<file path="src/rtl/fme_refpel_arb_if.sv">
// fme_refpel_arb_if
//   Bundles the request/grant/read-beat handshake of the two requesters, the
//   registered read port of the reference-pixel buffer and the flush/error
//   signals of the FME reference-pixel arbiter.
//   Ports of the arbiter (slave modport):
//     start_i               LCU start, synchronous flush
//     rN_req_i / rN_gnt_o   burst request / ownership, N = 0 (luma), 1 (chroma)
//     rN_rden_i, rN_x_i/y_i read beat and pixel index from requester N
//     rN_vld_o              buffer data valid for requester N
//     mem_rden_o, mem_x_o/y_o buffer read enable and index
//     err_o                 one-cycle pulse on a read beat from a non-owner
interface fme_refpel_arb_if #(
   parameter int ADDR_W = 7
);
   logic              start_i;
   logic              r0_req_i;
   logic              r0_gnt_o;
   logic              r0_rden_i;
   logic [ADDR_W-1:0] r0_x_i;
   logic [ADDR_W-1:0] r0_y_i;
   logic              r0_vld_o;
   logic              r1_req_i;
   logic              r1_gnt_o;
   logic              r1_rden_i;
   logic [ADDR_W-1:0] r1_x_i;
   logic [ADDR_W-1:0] r1_y_i;
   logic              r1_vld_o;
   logic              mem_rden_o;
   logic [ADDR_W-1:0] mem_x_o;
   logic [ADDR_W-1:0] mem_y_o;
   logic              err_o;

   // requester/memory side
   modport master (
      output start_i,
      output r0_req_i, r0_rden_i, r0_x_i, r0_y_i,
      output r1_req_i, r1_rden_i, r1_x_i, r1_y_i,
      input  r0_gnt_o, r0_vld_o, r1_gnt_o, r1_vld_o,
      input  mem_rden_o, mem_x_o, mem_y_o, err_o
   );

   // arbiter side
   modport slave (
      input  start_i,
      input  r0_req_i, r0_rden_i, r0_x_i, r0_y_i,
      input  r1_req_i, r1_rden_i, r1_x_i, r1_y_i,
      output r0_gnt_o, r0_vld_o, r1_gnt_o, r1_vld_o,
      output mem_rden_o, mem_x_o, mem_y_o, err_o
   );
endinterface

</file>
<file path="src/rtl/fme_refpel_arb.sv">
// fme_refpel_arb
//   Arbiter for the single read port of the FME reference-pixel buffer.
//   r0 (FME luma fetch) has priority over r1 (chroma MC fetch); ownership is
//   granted for fixed bursts of BURST_LEN read beats, and a starvation counter
//   forces an r1 grant after STARVE_MAX consecutive r0 grants while r1 waits.
//   The owner's beats are registered onto the memory port; a two-stage tag
//   pipeline returns per-requester valid strobes two cycles after each beat.
//   Ports:
//     clk   clock
//     rst   asynchronous active-high reset
//     bus   fme_refpel_arb_if.slave (handshake, memory port, flush, error)
module fme_refpel_arb #(
   parameter int ADDR_W     = 7,
   parameter int BURST_LEN  = 16,
   parameter int STARVE_MAX = 4
) (
   input logic              clk,
   input logic              rst,
   fme_refpel_arb_if.slave  bus
);

   localparam int CW = (BURST_LEN > 1) ? $clog2(BURST_LEN) : 1;
   localparam int SW = (STARVE_MAX > 0) ? $clog2(STARVE_MAX + 1) : 1;

   typedef enum logic [1:0] {
      IDLE = 2'd0,
      GNT0 = 2'd1,
      GNT1 = 2'd2
   } state_t;

   state_t            state, state_nxt, arb_sel;
   logic [CW-1:0]     beat_cnt, beat_nxt;
   logic [SW-1:0]     starve, starve_nxt;
   logic              arb_eval;
   logic              own_rden;
   logic              own_id;
   logic [ADDR_W-1:0] own_x, own_y;
   logic              err_d;
   logic              tag1_id;

   assign bus.r0_gnt_o = (state == GNT0);
   assign bus.r1_gnt_o = (state == GNT1);

   always_comb begin
      arb_sel    = IDLE;
      own_rden   = 1'b0;
      own_id     = 1'b0;
      own_x      = bus.r0_x_i;
      own_y      = bus.r0_y_i;
      err_d      = 1'b0;
      arb_eval   = 1'b0;
      state_nxt  = state;
      beat_nxt   = beat_cnt;
      starve_nxt = starve;

      // arbitration function A
      if (bus.r0_req_i && (!bus.r1_req_i || (starve < SW'(STARVE_MAX))))
         arb_sel = GNT0;
      else if (bus.r1_req_i)
         arb_sel = GNT1;

      // owner mux; the non-owner's beat only raises err_d
      if (state == GNT1) begin
         own_rden = bus.r1_rden_i;
         own_id   = 1'b1;
         own_x    = bus.r1_x_i;
         own_y    = bus.r1_y_i;
      end else if (state == GNT0) begin
         own_rden = bus.r0_rden_i;
      end
      err_d = (bus.r0_rden_i && (state != GNT0)) ||
              (bus.r1_rden_i && (state != GNT1));

      case (state)
         IDLE: arb_eval = 1'b1;
         GNT0, GNT1: begin
            if (own_rden) begin
               if (beat_cnt == CW'(BURST_LEN - 1)) begin
                  beat_nxt = '0;
                  arb_eval = 1'b1;
               end else begin
                  beat_nxt = beat_cnt + 1'b1;
               end
            end
         end
         default: state_nxt = IDLE;
      endcase

      // starvation bookkeeping is tied to the grant decision itself, so a
      // back-to-back r0 re-grant counts as a fresh entry into GNT0
      if (arb_eval) begin
         state_nxt = arb_sel;
         if (arb_sel == GNT0 && bus.r1_req_i)
            starve_nxt = (starve == SW'(STARVE_MAX)) ? starve : starve + 1'b1;
         else if (arb_sel == GNT1)
            starve_nxt = '0;
      end

      if (bus.start_i) begin
         state_nxt  = IDLE;
         beat_nxt   = '0;
         starve_nxt = '0;
      end
   end

   always_ff @(posedge clk or posedge rst) begin
      if (rst) begin
         state    <= IDLE;
         beat_cnt <= '0;
         starve   <= '0;
      end else begin
         state    <= state_nxt;
         beat_cnt <= beat_nxt;
         starve   <= starve_nxt;
      end
   end

   // memory port is tag stage 1 (valid = mem_rden_o); stage 2 drives the strobes
   always_ff @(posedge clk or posedge rst) begin
      if (rst) begin
         bus.mem_rden_o <= 1'b0;
         bus.mem_x_o    <= '0;
         bus.mem_y_o    <= '0;
         tag1_id        <= 1'b0;
         bus.r0_vld_o   <= 1'b0;
         bus.r1_vld_o   <= 1'b0;
         bus.err_o      <= 1'b0;
      end else if (bus.start_i) begin
         bus.mem_rden_o <= 1'b0;
         bus.mem_x_o    <= '0;
         bus.mem_y_o    <= '0;
         tag1_id        <= 1'b0;
         bus.r0_vld_o   <= 1'b0;
         bus.r1_vld_o   <= 1'b0;
         bus.err_o      <= 1'b0;
      end else begin
         bus.mem_rden_o <= own_rden;
         if (own_rden) begin
            bus.mem_x_o <= own_x;
            bus.mem_y_o <= own_y;
         end
         tag1_id      <= own_id;
         bus.r0_vld_o <= bus.mem_rden_o && !tag1_id;
         bus.r1_vld_o <= bus.mem_rden_o &&  tag1_id;
         bus.err_o    <= err_d;
      end
   end

endmodule

</file>
<file path="src/flat_wrapper.sv">
// flat-port wrapper written by rule: the top's interface ports become plain ports
module fme_refpel_arb_flat 
#(
   parameter int ADDR_W     = 7,
   parameter int BURST_LEN  = 16,
   parameter int STARVE_MAX = 4
)
  (clk, rst, bus_start_i, bus_r0_req_i, bus_r0_rden_i, bus_r0_x_i, bus_r0_y_i, bus_r1_req_i, bus_r1_rden_i, bus_r1_x_i, bus_r1_y_i, bus_r0_gnt_o, bus_r0_vld_o, bus_r1_gnt_o, bus_r1_vld_o, bus_mem_rden_o, bus_mem_x_o, bus_mem_y_o, bus_err_o);
  fme_refpel_arb_if #(.ADDR_W(ADDR_W)) bus_i ();
  input logic clk;
  input logic rst;
  input wire logic [$bits(bus_i.start_i)-1:0] bus_start_i;
  input wire logic [$bits(bus_i.r0_req_i)-1:0] bus_r0_req_i;
  input wire logic [$bits(bus_i.r0_rden_i)-1:0] bus_r0_rden_i;
  input wire logic [$bits(bus_i.r0_x_i)-1:0] bus_r0_x_i;
  input wire logic [$bits(bus_i.r0_y_i)-1:0] bus_r0_y_i;
  input wire logic [$bits(bus_i.r1_req_i)-1:0] bus_r1_req_i;
  input wire logic [$bits(bus_i.r1_rden_i)-1:0] bus_r1_rden_i;
  input wire logic [$bits(bus_i.r1_x_i)-1:0] bus_r1_x_i;
  input wire logic [$bits(bus_i.r1_y_i)-1:0] bus_r1_y_i;
  output wire logic [$bits(bus_i.r0_gnt_o)-1:0] bus_r0_gnt_o;
  output wire logic [$bits(bus_i.r0_vld_o)-1:0] bus_r0_vld_o;
  output wire logic [$bits(bus_i.r1_gnt_o)-1:0] bus_r1_gnt_o;
  output wire logic [$bits(bus_i.r1_vld_o)-1:0] bus_r1_vld_o;
  output wire logic [$bits(bus_i.mem_rden_o)-1:0] bus_mem_rden_o;
  output wire logic [$bits(bus_i.mem_x_o)-1:0] bus_mem_x_o;
  output wire logic [$bits(bus_i.mem_y_o)-1:0] bus_mem_y_o;
  output wire logic [$bits(bus_i.err_o)-1:0] bus_err_o;
  assign bus_i.start_i = bus_start_i;
  assign bus_i.r0_req_i = bus_r0_req_i;
  assign bus_i.r0_rden_i = bus_r0_rden_i;
  assign bus_i.r0_x_i = bus_r0_x_i;
  assign bus_i.r0_y_i = bus_r0_y_i;
  assign bus_i.r1_req_i = bus_r1_req_i;
  assign bus_i.r1_rden_i = bus_r1_rden_i;
  assign bus_i.r1_x_i = bus_r1_x_i;
  assign bus_i.r1_y_i = bus_r1_y_i;
  assign bus_r0_gnt_o = bus_i.r0_gnt_o;
  assign bus_r0_vld_o = bus_i.r0_vld_o;
  assign bus_r1_gnt_o = bus_i.r1_gnt_o;
  assign bus_r1_vld_o = bus_i.r1_vld_o;
  assign bus_mem_rden_o = bus_i.mem_rden_o;
  assign bus_mem_x_o = bus_i.mem_x_o;
  assign bus_mem_y_o = bus_i.mem_y_o;
  assign bus_err_o = bus_i.err_o;
  fme_refpel_arb #(.ADDR_W(ADDR_W), .BURST_LEN(BURST_LEN), .STARVE_MAX(STARVE_MAX)) u_core (.clk(clk), .rst(rst), .bus(bus_i));
endmodule
</file>
<file path="config.mk">
export PLATFORM = asap7
export DESIGN_NAME = fme_refpel_arb_flat
export DESIGN_NICKNAME = d
export VERILOG_FILES = /design/src/rtl/fme_refpel_arb_if.sv /design/src/rtl/fme_refpel_arb.sv /design/src/flat_wrapper.sv
export SDC_FILE = /design/constraint.sdc
export NUM_CORES = 1
export LEC_CHECK = 0
export BUFFER_PORTS_ARGS = -buffer_cell BUFx4_ASAP7_75t_R
export CAP_MARGIN = 5
export CORE_MARGIN = 1
export CORE_UTILIZATION = 54
export CORNER = BC
export CTS_BUF_LIST = BUFx8_ASAP7_75t_R
export DETAILED_ROUTE_END_ITERATION = 6
export GPL_ROUTABILITY_DRIVEN = 0
export PLACE_DENSITY = 0.83
export SETUP_SLACK_MARGIN = 10.0
export SLEW_MARGIN = 10
export SYNTH_ARGS = -nofsm -noshare
export SYNTH_HDL_FRONTEND = slang
export SYNTH_SLANG_ARGS = --single-unit
export TNS_END_PERCENT = 30
</file>
<file path="constraint.sdc">
# times in ps, capacitances in fF
create_clock -name clk -period 240 [get_ports clk]
set_input_delay 24 -clock clk [delete_from_list [all_inputs] [get_ports clk]]
set_output_delay 24 -clock clk [all_outputs]
set_load 0.5 [all_outputs]
</file>
# Word level (Yosys, flattened, before mapping)
# Cells that the tools add are included.
[word_totals]
reg_bits = 28
input_bits = 35
out_inout_bits = 20
wordCells = 73
[classes]
n_addsub = 2
n_lt_le_gt_ge = 1
eq_ne = 10
n_mux = 31
reduce_logical = 19
[ops]
columns = ["cell", "count"]
rows = [
  ["$mux 7", 6],
  ["$mux 4", 4],
  ["$mux 3", 5],
  ["$mux 1", 10],
  ["$mux 2", 5],
  ["$logic_and 1x1->1", 6],
  ["$reduce_bool 2->1", 3],
  ["$add 4x1->4 const B", 1],
  ["$eq 2x1->1 const B", 2],
  ["$eq 2x2->1 const B", 2],
  ["$eq 4x4->1 const B", 1],
  ["$add 3x1->3 const B", 1],
  ["$eq 3x3->1 const B", 1],
  ["$lt 3x3->1 const B", 1],
  ["$ne 3x1->1 const B", 1],
  ["$ne 3x3->1 const B", 1],
  ["$reduce_and 3->1", 1],
  ["$reduce_bool 3->1", 1],
  ["$reduce_or 3->1", 1],
  ["$logic_not 1->1", 2],
  ["$logic_not 2->1", 1],
  ["$logic_or 1x1->1", 2],
  ["$ne 2x1->1 const B", 1],
  ["$ne 2x2->1 const B", 1],
  ["other kinds (3)", 3],
]

# Longest topological paths before layout
# Gate-level depths: netlist of the first run.
[logic_depth]
ltp_word = 9
depth_mapped = 7
mapped_depth_nobuf = 6

# Worst setup path before layout of the first run
# Ideal clock, no wire load.
[synth_timing]
path_kind = "reg2reg"
start = "register u_core.state[1]"
end = "register u_core.bus.mem_x_o[0] (netlist name)"
setup_ps = 14.8
arrival_ps = 159.7
required_time_ps = 225.2
path_slack_ps = 65.5
path_stages_with_launch = 7
n_path_buf = 1
period_less_slack_ps = 174.5
cell_sequence = "DFFASRHQNx1 -> INVx4 -> NAND2x2 -> INVx4 -> AOI22x1 -> BUFx2 -> OA211x2"
[synth_between]
elab_chain_len = 4
word_cells_on_any_way = 8
classes_between = "eq/ne: 2; mux: 5; reduce/logical: 1"
[synth_rtl]
columns = ["element", "line", "text"]
rows = [
  ["start, declared", "fme_refpel_arb.sv:31", "state_t state, state_nxt, arb_sel;"],
  ["start signal, assigned", "fme_refpel_arb.sv:112", "state <= state_nxt;"],
  ["$eq 2x2->1 *", "-", ""],
  ["named net bus_r1_gnt_o", "flat_wrapper.sv:23", "output wire logic [$bits(bus_i.r1_gnt_o)-1:0] bus_r1_gnt_o;"],
  ["$mux 7", "fme_refpel_arb.sv:63", "if (state == GNT1) begin"],
  ["$mux 7", "fme_refpel_arb.sv:138", "if (own_rden) begin"],
  ["$mux 7", "fme_refpel_arb.sv:128", "end else if (bus.start_i) begin"],
]
# Mark *: on every way through the listed nets, which the timed path passes. The rest lies on a longest branch. The select of a mux whose other input is x is not followed.
# A chain may end at the register's enable or synchronous reset.

# Final worst setup path of the first run
[layout_timing]
start = "register u_core.state[1]"
end = "register u_core.bus.mem_y_o[6] (netlist name)"
[layout_between]
elab_chain_len = 4
word_cells_on_any_way = 8
classes_between = "eq/ne: 2; mux: 5; reduce/logical: 1"
[layout_rtl]
columns = ["element", "line"]
rows = [
  ["$eq 2x2->1 / $eq 2x1->1 (equally long branches)", "fme_refpel_arb.sv:63, fme_refpel_arb.sv:68"],
  ["$mux 7 / $mux 1 (equally long branches)", "fme_refpel_arb.sv:63, fme_refpel_arb.sv:68"],
  ["$mux 7 / $mux 1 (equally long branches)", "fme_refpel_arb.sv:138, fme_refpel_arb.sv:63"],
  ["$mux 7 / $reduce_bool 2->1 (equally long branches)", "-"],
]
# Several ways; a longest one is shown, not always the timed one. The select of a mux whose other input is x is not followed.

==> Flow_metrics.wiki, run 1 <==
{| class="wikitable"
! Metric !! Value
|-
| Result of the run || completed
|-
| Count of state elements after synthesis || 28
|-
| Net count of the finished layout || 284
|-
| Number of buffers added to fix hold violations after cts || 0
|-
| Clock buffer depth || 2
|-
| Leak pwr || 15.4 nW
|-
| Number of remaining DRC errors || 0
|-
| Starting density of the core || 56.9%
|-
| Number of rows in the core area || 23
|-
| Clock-pin transition on the worst setup and hold timing paths || 13 ps
|-
| Critical path class || reg2reg
|-
| Post-CTS setup buffer count || 0
|-
| Number of endpoints failing setup at the final stage || 0
|-
| DIE AREA || 72.0 µm²
|-
| Max_cap viols || 0
|-
| CP Capture Type || flip-flop
|-
| Total routing usage reported by global routing || 8.28%
|-
| Reg2Reg Setup Slack || 40 ps
|-
| P&R area growth vs syn || 35.5%
|-
| Worst flop-to-flop path startpoint || u_core.state[1]
|-
| Worst-case headroom to the max-slew limit || 46.0%
|-
| Peak fanout along the critical path || 27
|-
| H-Tree Depth || 1
|-
| Most common library cell in the layout ignoring fill and taps || BUFx4_ASAP7_75t_R
|-
| Number of buffers added by the clock tree synthesis step || 3
|-
| Gate Count Post-Synth || 169
|-
| Final worst-path setup slack || 40.3 ps
|-
| Top library cells by usage in the layout, fill and taps aside || BUFx4_ASAP7_75t_R, INVx1_ASAP7_75t_R, DFFASRHQNx1_ASAP7_75t_R, TIEHIx1_ASAP7_75t_R, AND3x1_ASAP7_75t_R
|-
| TritonCTS clock tree || done
|-
| Grt ovf || 0
|-
| Detailed placement HPWL || 345 µm
|-
| FMAX || 5.01 GHz
|-
| Min-Delay Path Class || in2reg
|-
| Average cell area after synthesis || 0.134 µm²
|-
| Worst reg2reg path endpoint || u_core.bus.mem_y_o[6]
|-
| Logic depth of the worst register-to-register path || 6
|-
| Fill cell instance count of the final layout || 216
|-
| Via-to-Cell Ratio || 6.02
|-
| Final Core Density || 77.1%
|-
| Worst hold path depth || 2
|-
| Width of the chip || 8.48 µm
|-
| Count of input and output buffers || 54
|-
| Synthesized area || 22.7 µm²
|-
| Max-slew violations || 0
|-
| Worst-path cell with the longest stage delay || DFFASRHQNx1_ASAP7_75t_R
|-
| Total wirelength of the detailed-routed design || 450 µm
|-
| Placement-stage worst setup slack || 45.1 ps
|-
| Worst Path Arrival || 222 ps
|-
| Number of resized instances in the post-cts repair step || 0
|-
| Most frequent cell on the critical path || INVx4_ASAP7_75t_R
|-
| Yosys warns || 1
|-
| Initial drt markers || 26
|-
| Cells along the critical path || INVx4 -> NAND2x2 -> INVx4 -> AOI22x1 -> BUFx6f -> OA211x2
|-
| Maximum ir drop on the vdd rail || 6460 µV
|-
| Clock Sink Count || 28
|-
| Time the worst path needs with I/O delays and setup || 200 ps
|-
| Pwr per Cell Area || 12,800 nW/µm²
|-
| Post-route fraction of the period consumed by the critical path || 83.2%
|-
| Max incr delay on CP || 58 ps
|-
| Io pins || 55
|-
| Antenna violation net count after detailed routing || 0
|-
| Global-route wire length before repair || 753 µm
|-
| Overall power || 0.393 mW
|-
| Setup repair after global routing missed its margin || no
|-
| Post-synthesis sequential area ratio || 46.8%
|-
| Final sum of negative setup slack || 0 ps
|-
| Chip height || 8.48 µm
|-
| Wire per inst || 1.54 µm
|-
| Buf/Inv on CP || 3
|-
| Unique cell type count in the Yosys netlist || 24
|-
| Clk root buf || BUFx8_ASAP7_75t_R
|-
| Crit-path leading delay family || flip-flops
|-
| Standard cell core area || 39.9 µm²
|-
| Worst clock skew || 1.40 ps
|-
| Maximum number of pins on one net before global-route repair || 29
|-
| Via total after detailed routing || 1,765
|-
| Crit start category || flip-flop
|-
| Vias in the first global route || 1,733
|-
| Worst hold path startpoint || bus_start_i
|-
| Destination of the worst hold path || u_core.bus.mem_rden_o
|-
| Slew at the pin closest to its max-slew limit || 173 ps
|-
| Count of inserted antenna diode cells || 0
|-
| Fraction of layout cells with a size suffix above 1 || 35.6%
|-
| WP data required || 262 ps
|-
| Number of detailed-routing iterations run before antenna repair || 2
|-
| Clk Latency, worst-skew pair || 35 ps
|-
| Number of hold-slack violations in the final timing report || 0
|}
==> worst max-delay path by stage <==
stage	from	endpoint	slack, ps	depth (start not counted)
3_3_place_gp	u_core.state[1]	u_core.bus.mem_y_o[6]	48	6
6_report	u_core.state[1]	u_core.bus.mem_y_o[6]	40	6
5_1_grt	u_core.state[1]	u_core.bus.mem_y_o[3]	33	7
3_5_place_dp	u_core.state[1]	u_core.bus.mem_y_o[0]	45	6
2_1_floorplan	u_core.state[1]	u_core.bus.mem_x_o[0]	66	6
4_1_cts	u_core.state[1]	u_core.bus.mem_y_o[0]	43	6
==> through the flow <==
step / hold WS (ps) / cells / instance area (µm²)
after floorplan: 34.4 / 196 / 23.9
after global placement: 39.5 / 290 / 30.2
after detailed placement: 39.2 / 290 / 30.2
after CTS: 3.87 / 293 / 30.7
after global routing: 5.11 / 293 / 30.7
final: 4.44 / 293 / 30.7
==> synthesized netlist by cell type (all sizes together) <==
| master | n | share of area [%] |
|---|---|---|
| AOI22 | 1 | 0.64 |
| XOR2 | 2 | 1.4 |
| AND2 | 3 | 1.4 |
| OR3 | 4 | 1.5 |
| DFFASRHQN | 28 | 47 |
| NOR2 | 3 | 1.2 |
| OR4 | 2 | 0.90 |
| AO21 | 20 | 7.8 |
| BUF | 10 | 4.0 |
| AND3 | 22 | 8.5 |
| INV | 32 | 6.6 |
| AO32 | 3 | 1.5 |
| NAND2 | 18 | 7.2 |
| AO22 | 1 | 0.58 |
| TIEHI | 1 | 0.19 |
| OAI21 | 2 | 1.0 |
| OA211 | 17 | 8.7 |
==> worst reg2reg max path: cells and delay by family, from the launching register on <==
family | cells | stage delay (ps)
DFF | 1 | 58
AOI/OAI and AO/OA | 2 | 51
and+or+nand+nor | 1 | 21
buffers and inverters | 3 | 56
==> cell type report <==
| class | count | area (µm²) | share of cell area, % |
|---|---|---|---|
| clock buffers | 3 | 0.525 | 1.71 |
| flip-flops and latches | 28 | 10.6 | 34.5 |
| well taps | 46 | 1.34 | 4.36 |
| tie cells | 28 | 1.22 | 3.98 |
| inverters | 32 | 1.50 | 4.88 |
| multi-input cells | 98 | 9.62 | 31.3 |
| repair buffers | 58 | 5.92 | 19.3 |
==> layer usage <==
layer | track usage (%) | wire length, µm
M6 | 0 | 0
M4 | 2.68 | 53
M7 | 0 | 0
M5 | 3.50 | 37
M2 | 18.6 | 151
M3 | 16.0 | 207
==> where the power goes <==
part           total (mW)  internal [mW]  switching [mW]
clock               0.108         0.0571          0.0508
combinational       0.137         0.0784          0.0587
sequential          0.148          0.133          0.0150
==> registers in the layout, indices dropped and copies added (netlist names) <==
| name | count |
|---|---|
| u_core.bus.mem_y_o | 7 |
| u_core.bus.r0_vld_o | 1 |
| u_core.bus.err_o | 1 |
| u_core.bus.mem_x_o | 7 |
| u_core.bus.mem_rden_o | 1 |
| u_core.beat_cnt | 4 |
| u_core.starve | 3 |
| u_core.tag1_id | 1 |
| u_core.state | 2 |
| u_core.bus.r1_vld_o | 1 |
==> logic make-up (layout without fill, tap and decap cells) <==
logic type / count (synthesis) / in the layout / synth area share [%]
compound gates: 44 / 44 / 20.3
xor+xnor: 2 / 2 / 1.41
buf+inv: 42 / 93 / 10.7
flops: 28 / 28 / 46.8
other cells: 1 / 28 / 0.193
simple gates: 52 / 52 / 20.7
Note: power is estimated with default switching activity, not from simulation.
==> inputs of run 2 (changes only) <==
==> constraint.sdc (replaced) <==
# times in ps, capacitances in fF
create_clock -name clk -period 200 [get_ports clk]
set_input_delay 20 -clock clk [delete_from_list [all_inputs] [get_ports clk]]
set_output_delay 20 -clock clk [all_outputs]
set_load 0.5 [all_outputs]
==> run 2 against run 1 <==
Effect of this change:
- sequential power grew 20%
- first-iteration DRC count grew 88%
- combinational power grew 25%
- count of clock-buffer cells in the layout is the same
- global-route usage grew 0.21 points
- critical endpoint unchanged
- largest power group unchanged
==> Flow_metrics.wiki, run 2 (synthesis gave the netlist of run 1 again) <==
{| class="wikitable"
! Metric !! Value
|-
| Total wirelength of the detailed-routed design || 471 µm (+4.7%)
|-
| CP Capture Type || flip-flop
|-
| Post-DP Area || 30.6 µm² (+1.2%)
|-
| Fraction of layout cells with a size suffix above 1 || 37.2% (+1.5 points)
|-
| Most common library cell in the layout ignoring fill and taps || BUFx4_ASAP7_75t_R
|-
| Worst-case headroom to the max-slew limit || 78.6% (+33 points)
|-
| Final sum of negative setup slack || 0 ps (unchanged)
|-
| Global-route wire length before repair || 764 µm (+1.5%)
|-
| Count of inserted antenna diode cells || 0 (unchanged)
|-
| Most frequent cell on the critical path || INVx4_ASAP7_75t_R
|-
| Final Core Density || 78.3% (+1.2 points)
|-
| Number of endpoints failing setup at the final stage || 0 (unchanged)
|-
| Starting density of the core || 56.9% (unchanged)
|-
| Clk root buf || BUFx8_ASAP7_75t_R
|-
| Grt ovf || 0 (unchanged)
|-
| Maximum ir drop on the vdd rail || 6420 µV (-0.75%)
|-
| Top Registers || u_core.bus.mem_x_o (7), u_core.bus.mem_y_o (7), u_core.beat_cnt (4)
|-
| Net count of the finished layout || 289 (+1.8%)
|-
| Setup repair after global routing missed its margin || no
|-
| Clk Latency, worst-skew pair || 36 ps (about the same)
|-
| Overall power || 0.487 mW (+24%)
|-
| Cells along the critical path || INVx4 -> NAND2x2 -> INVx4 -> AOI22x1 -> BUFx6f -> NAND2x1 -> OA211x2
|-
| Initial drt markers || 49 (+88%)
|-
| WP data required || 231 ps (-31 ps)
|-
| Time the worst path needs with I/O delays and setup || 185 ps (-15.1 ps)
|-
| FMAX || 5.42 GHz (+8.2%)
|-
| Total routing usage reported by global routing || 8.49% (+0.21 points)
|-
| Top library cells by usage in the layout, fill and taps aside || BUFx4_ASAP7_75t_R, INVx1_ASAP7_75t_R, DFFASRHQNx1_ASAP7_75t_R, TIEHIx1_ASAP7_75t_R, AND3x1_ASAP7_75t_R
|-
| Clock Sink Count || 28 (unchanged)
|-
| Post-route non-filler standard cell count || 299 (+2.0%)
|-
| Post-CTS setup buffer count || 0 (unchanged)
|-
| Crit-path leading delay family || flip-flops
|-
| Crit start category || flip-flop
|-
| Detail Route M3 WL || 232 µm (+12%)
|-
| Slew at the pin closest to its max-slew limit || 68.6 ps (-104 ps)
|-
| Number of rows in the core area || 23 (unchanged)
|-
| Worst clock skew || 1.84 ps (+0.437 ps)
|-
| Number of buffers added by the clock tree synthesis step || 3 (unchanged)
|-
| Chip height || 8.48 µm (unchanged)
|-
| Via total after detailed routing || 1,806 (+2.3%)
|-
| Peak fanout along the critical path || 21 (-22%)
|-
| Buf/Inv on CP || 3 (unchanged)
|-
| Number of detailed-routing iterations run before antenna repair || 3 (+1)
|-
| TritonCTS clock tree || done
|-
| Result of the run || completed
|-
| Post-route fraction of the period consumed by the critical path || 92.3% (+9.1 points)
|-
| M4 routed WL || 48 µm (-9.4%)
|-
| Max-slew violations || 0 (unchanged)
|-
| Leak pwr || 15.9 nW (+3.1%)
|-
| Pwr per Cell Area || 15,600 nW/µm² (+22%)
|-
| Maximum number of pins on one net before global-route repair || 29 (unchanged)
|-
| Wire per inst || 1.58 µm (+2.6%)
|-
| M2 wire length || 149 µm (-1.3%)
|-
| Antenna violation net count after detailed routing || 0 (unchanged)
|-
| Worst Path Arrival || 216 ps (-6 ps)
|-
| Clock-pin transition on the worst setup and hold timing paths || 15 ps (about the same)
|-
| Max incr delay on CP || 51 ps (-7 ps)
|-
| Number of hold-slack violations in the final timing report || 0 (unchanged)
|-
| H-Tree Depth || 1 (unchanged)
|-
| P&R area growth vs syn || 37.6%
|-
| Detailed placement HPWL || 365 µm (+5.6%)
|-
| Layout Cell Area excl Fill || 31.2 µm² (+1.6%)
|-
| Max_cap viols || 0 (unchanged)
|-
| Via-to-Cell Ratio || 6.04 (+0.27%)
|-
| Width of the chip || 8.48 µm (unchanged)
|-
| Count of input and output buffers || 54 (unchanged)
|-
| Io pins || 55 (unchanged)
|-
| Min-Delay Path Class || in2async
|-
| DIE AREA || 72.0 µm² (unchanged)
|-
| Worst-path cell with the longest stage delay || DFFASRHQNx1_ASAP7_75t_R
|-
| Number of cells in the design after placement || 294 (+1.4%)
|-
| Critical path class || reg2reg
|-
| Number of remaining DRC errors || 0 (unchanged)
|-
| Clock buffer depth || 2 (unchanged)
|-
| Vias in the first global route || 1,814 (+4.7%)
|-
| Standard cell core area || 39.9 µm² (unchanged)
|}
-- run 2: stage by stage --
stage / hold WS (ps) / worst slack [ps]
3_5_place_dp: 37.6 / 20.5
5_1_grt: 10.8 / 10.6
3_3_place_gp: 37.4 / 22.0
4_1_cts: 10.2 / 18.1
6_report: 9.14 / 15.4
2_1_floorplan: 30.4 / 25.5
-- run 2: worst paths after layout --
path / from / to / slack (ps) / cells after the start
max: u_core.state[1] / u_core.bus.mem_y_o[6] / 15 / 7
min: rst / u_core.bus.mem_y_o[6] / 9 / 3
max reg2reg: u_core.state[1] / u_core.bus.mem_y_o[6] / 15 / 7
min reg2reg: u_core.tag1_id / u_core.bus.r0_vld_o / 40 / 1
max in group asynchronous: rst / u_core.bus.mem_x_o[5] / 172 / 3
min in group clk: bus_start_i / u_core.bus.mem_rden_o / 10 / 3
-- run 2: power breakdown --
group | leakage [nW] | total (mW) | internal [mW] | switching, mW
registers | 2.90 | 0.177 | 0.159 | 0.0175
logic | 12.5 | 0.171 | 0.0981 | 0.0730
clock network | 0.506 | 0.139 | 0.0711 | 0.0681
-- run 2: cell type report --
type | count | area (µm²)
clock buffer | 3 | 0.525
multi-input combinational | 98 | 9.62
clock inverter | 1 | 0.0729
sequential | 28 | 10.6
tap | 46 | 1.34
inverter | 32 | 1.50
timing repair buffer | 63 | 6.34
fill | 218 | 8.66
tie | 28 | 1.22
-- run 2: tightest hold or removal path, stage by stage --
cell,delay (ps)
BUFx4_ASAP7_75t_R,15
INVx1_ASAP7_75t_R,5
BUFx3_ASAP7_75t_R,28
-- run 2: what timing repair did --
action / in CTS / in global routing
gates resized for setup: 0 / 0
endpoints found under the hold margin: 1 / 0
hold buffers: 1 / 0
-- run 2: per-layer routing --
metal	vias up	part of all wire, %	GRT usage, %
M1	702	-	-
M2	943	32	17.2
M3	125	49	17.7
M4	36	10	2.68
M5	0	8.5	4.00
M6	0	0	0
M7	-	0	0
==> inputs of run 3 (changes only) <==
--- a/config.mk
+++ b/config.mk
@@ -8,12 +8,11 @@
 export BUFFER_PORTS_ARGS = -buffer_cell BUFx4_ASAP7_75t_R
 export CAP_MARGIN = 5
 export CORE_MARGIN = 1
-export CORE_UTILIZATION = 54
+export CORE_UTILIZATION = 50
 export CORNER = BC
-export CTS_BUF_LIST = BUFx8_ASAP7_75t_R
 export DETAILED_ROUTE_END_ITERATION = 6
 export GPL_ROUTABILITY_DRIVEN = 0
-export PLACE_DENSITY = 0.83
+export PLACE_DENSITY = 0.78
 export SETUP_SLACK_MARGIN = 10.0
 export SLEW_MARGIN = 10
 export SYNTH_ARGS = -nofsm -noshare
==> run 3 against run 2 <==
Effect of this change:
- critical path depth did not move
- final cell count increased by 1.3%
- die area rose by 6.1%
- via count is 0.66% lower
- utilization shrank 6.1 points
- register-to-register slack better by 2 ps
- combinational power about the same
- sequential power barely moved
- critical endpoint is now u_core.bus.mem_x_o[2]
==> Flow_metrics.wiki, run 3 (synthesis gave the netlist of run 1 again) <==
{| class="wikitable"
! Metric !! Value
|-
| Worst reg2reg path endpoint || u_core.bus.mem_x_o[2]
|-
| Max-slew violations || 0 (unchanged)
|-
| Initial drt markers || 9 (-82%)
|-
| Reg2Reg Setup Slack || 18 ps (+2 ps)
|-
| Crit-path leading delay family || flip-flops
|-
| Area taken by flip-flops and latches || 10.6 µm² (unchanged)
|-
| Maximum ir drop on the vdd rail || 4810 µV (-25%)
|-
| TritonCTS clock tree || done
|-
| Time the worst path needs with I/O delays and setup || 182 ps (-2.47 ps)
|-
| Pwr per Cell Area || 14,400 nW/µm² (-7.9%)
|-
| Final sum of negative setup slack || 0 ps (unchanged)
|-
| Vias in the first global route || 1,766 (-2.6%)
|-
| Clk root buf || BUFx2_ASAP7_75t_R
|-
| Worst clock skew || 3.84 ps (+2.00 ps)
|-
| Max incr delay on CP || 56 ps (+4 ps)
|-
| Slew at the pin closest to its max-slew limit || 64.7 ps (-3.91 ps)
|-
| Net count of the finished layout || 291 (+0.69%)
|-
| Detailed placement HPWL || 347 µm (-4.8%)
|-
| Count of input and output buffers || 54 (unchanged)
|-
| Width of the chip || 8.74 µm (+3.0%)
|-
| Total routing usage reported by global routing || 7.49% (-1.0 points)
|-
| Worst flop-to-flop path startpoint || u_core.state[1]
|-
| Clock buffer depth || 2 (unchanged)
|-
| Peak fanout along the critical path || 21 (unchanged)
|-
| Maximum number of pins on one net before global-route repair || 29 (unchanged)
|-
| Via-to-Cell Ratio || 5.92 (-2.0%)
|-
| Starting density of the core || 52.3% (-4.6 points)
|-
| Logic depth of the worst register-to-register path || 7 (unchanged)
|-
| Hold WS || 3.49 ps (-5.65 ps)
|-
| Crit start category || flip-flop
|-
| FMAX || 5.49 GHz (+1.4%)
|-
| Max_cap viols || 0 (unchanged)
|-
| Result of the run || completed
|-
| Min-Delay Path Class || in2async
|-
| Cell internal power dissipation || 0.301 mW (-8.4%)
|-
| Clock-pin transition on the worst setup and hold timing paths || 34 ps (+19 ps)
|-
| Leak pwr || 15.9 nW (about the same)
|-
| Number of rows in the core area || 24 (+4.3%)
|-
| CP Capture Type || flip-flop
|-
| Global-route wire length before repair || 749 µm (-2.0%)
|-
| Top Registers || u_core.bus.mem_x_o (7), u_core.bus.mem_y_o (7), u_core.beat_cnt (4)
|-
| Worst-case headroom to the max-slew limit || 79.8% (+1.2 points)
|-
| Clk Latency, worst-skew pair || 37 ps (about the same)
|-
| Clock Sink Count || 28 (unchanged)
|-
| Antenna violation net count after detailed routing || 0 (unchanged)
|-
| Wire per inst || 1.46 µm (-7.2%)
|-
| Overall power || 0.450 mW (-7.6%)
|-
| Worst Path Arrival || 206 ps (-10 ps)
|-
| Fill cell instance count of the final layout || 227 (+4.1%)
|-
| Io pins || 55 (unchanged)
|-
| Worst-path cell with the longest stage delay || DFFASRHQNx1_ASAP7_75t_R
|-
| Setup repair after global routing missed its margin || no
|-
| Most frequent cell on the critical path || INVx4_ASAP7_75t_R
|-
| Number of buffers added by the clock tree synthesis step || 3 (unchanged)
|-
| Count of inserted antenna diode cells || 0 (unchanged)
|-
| Standard cell core area || 43.4 µm² (+8.7%)
|-
| Fraction of layout cells with a size suffix above 1 || 38.0% (+0.89 points)
|-
| Buf/Inv on CP || 3 (unchanged)
|-
| Share of total power in the clock network || 22.9% (-5.7 points)
|-
| Top library cells by usage in the layout, fill and taps aside || BUFx4_ASAP7_75t_R, INVx1_ASAP7_75t_R, DFFASRHQNx1_ASAP7_75t_R, TIEHIx1_ASAP7_75t_R, AND3x1_ASAP7_75t_R
|-
| Post-route fraction of the period consumed by the critical path || 91.1% (-1.2 points)
|-
| Chip height || 8.74 µm (+3.0%)
|-
| Combined area of the multi-input logic cells || 9.68 µm² (+0.61%)
|-
| Grt ovf || 0 (unchanged)
|-
| DIE AREA || 76.4 µm² (+6.1%)
|-
| P&R area growth vs syn || 38.0%
|-
| Cells along the critical path || INVx4 -> NAND2x2 -> INVx4 -> AOI22x1 -> BUFx6f -> NAND2x1 -> OA211x2
|-
| Number of endpoints failing setup at the final stage || 0 (unchanged)
|-
| Net Sw Frac || 33.1% (+0.56 points)
|-
| Total wirelength of the detailed-routed design || 443 µm (-5.9%)
|-
| Switching pwr || 0.149 mW (-6.0%)
|-
| Critical path class || reg2reg
|-
| Via total after detailed routing || 1,794 (-0.66%)
|-
| Number of hold-slack violations in the final timing report || 0 (unchanged)
|-
| Most common library cell in the layout ignoring fill and taps || BUFx4_ASAP7_75t_R
|-
| Gate power share || 38.2% (+3.1 points)
|-
| H-Tree Depth || 1 (unchanged)
|-
| WP data required || 224 ps (-7 ps)
|-
| Number of remaining DRC errors || 0 (unchanged)
|-
| Sequential cell fraction of total power || 38.9% (+2.6 points)
|-
| Number of detailed-routing iterations run before antenna repair || 3 (unchanged)
|}
==> run 3: cell types whose count changed in the layout (fill, tap and decap cells not counted), sizes merged <==
cell	change
INV	-1
BUF	+3
==> run 3: stage by stage <==
step | cell area [µm²] | setup slack (ps) | std cells | util (%)
after floorplan | 23.9 | 25.5 | 196 | -
after global placement | 30.5 | 22.7 | 295 | 70.4
after detailed placement | 30.5 | 22.1 | 295 | 70.4
after CTS | 31.0 | 15.0 | 300 | 71.5
after global routing | 31.3 | 11.5 | 303 | 72.2
final | 31.3 | 17.8 | 303 | 72.2
==> run 3: how the worst max path moves through the flow <==
stage	startpoint	to	slack, ps	cells after the start
final	u_core.state[1]	u_core.bus.mem_x_o[2]	18	7
after global routing	u_core.state[1]	u_core.bus.mem_x_o[2]	11	7
after CTS	u_core.state[1]	u_core.state[0]	15	5
after detailed placement	u_core.state[1]	u_core.state[0]	22	5
after global placement	u_core.state[1]	u_core.state[0]	23	5
after floorplan	u_core.state[1]	u_core.bus.mem_x_o[0]	26	6
==> run 3: worst reg2reg max path: cells and delay by family, from the launching register on <==
kind / cells / stage delay (ps)
AOI/OAI and AO/OA: 2 / 36
buffers and inverters: 3 / 52
DFF: 1 / 56
and+or+nand+nor: 2 / 25
==> run 3: layer usage <==
layer,GRT usage [%],vias to the layer above,wire length (µm)
M7,0,-,0
M6,0,0,0
M5,3.76,0,34
M4,2.73,38,53
M3,14.4,125,205
M2,16.1,925,149
M1,-,706,-
==> run 3: area by class of cell <==
type	count	area share, %
flip-flops and latches	28	33.9
multi-input cells	98	30.9
repair buffers	65	20.8
inverters	32	4.79
well taps	48	4.47
tie cells	28	3.91
clock buffers	4	1.26
==> run 3: what timing repair did <==
| item | CTS | global route |
|---|---|---|
| endpoints found under the setup margin | 0 | 2 |
| hold endpoints to repair | 1 | 0 |
| setup buffers | 0 | 3 |
| hold buffers | 1 | 0 |
| gates resized for setup | 0 | 1 |
==> run 3: power by group through the flow <==
stage | registers [mW] | clock network [mW] | logic [mW]
after detailed placement | 0.179 | 0 | 0.168
final | 0.175 | 0.103 | 0.172
after floorplan | 0.176 | 0 | 0.111
after global routing | 0.176 | 0.110 | 0.181
after CTS | 0.175 | 0.105 | 0.169
after global placement | 0.179 | 0 | 0.167
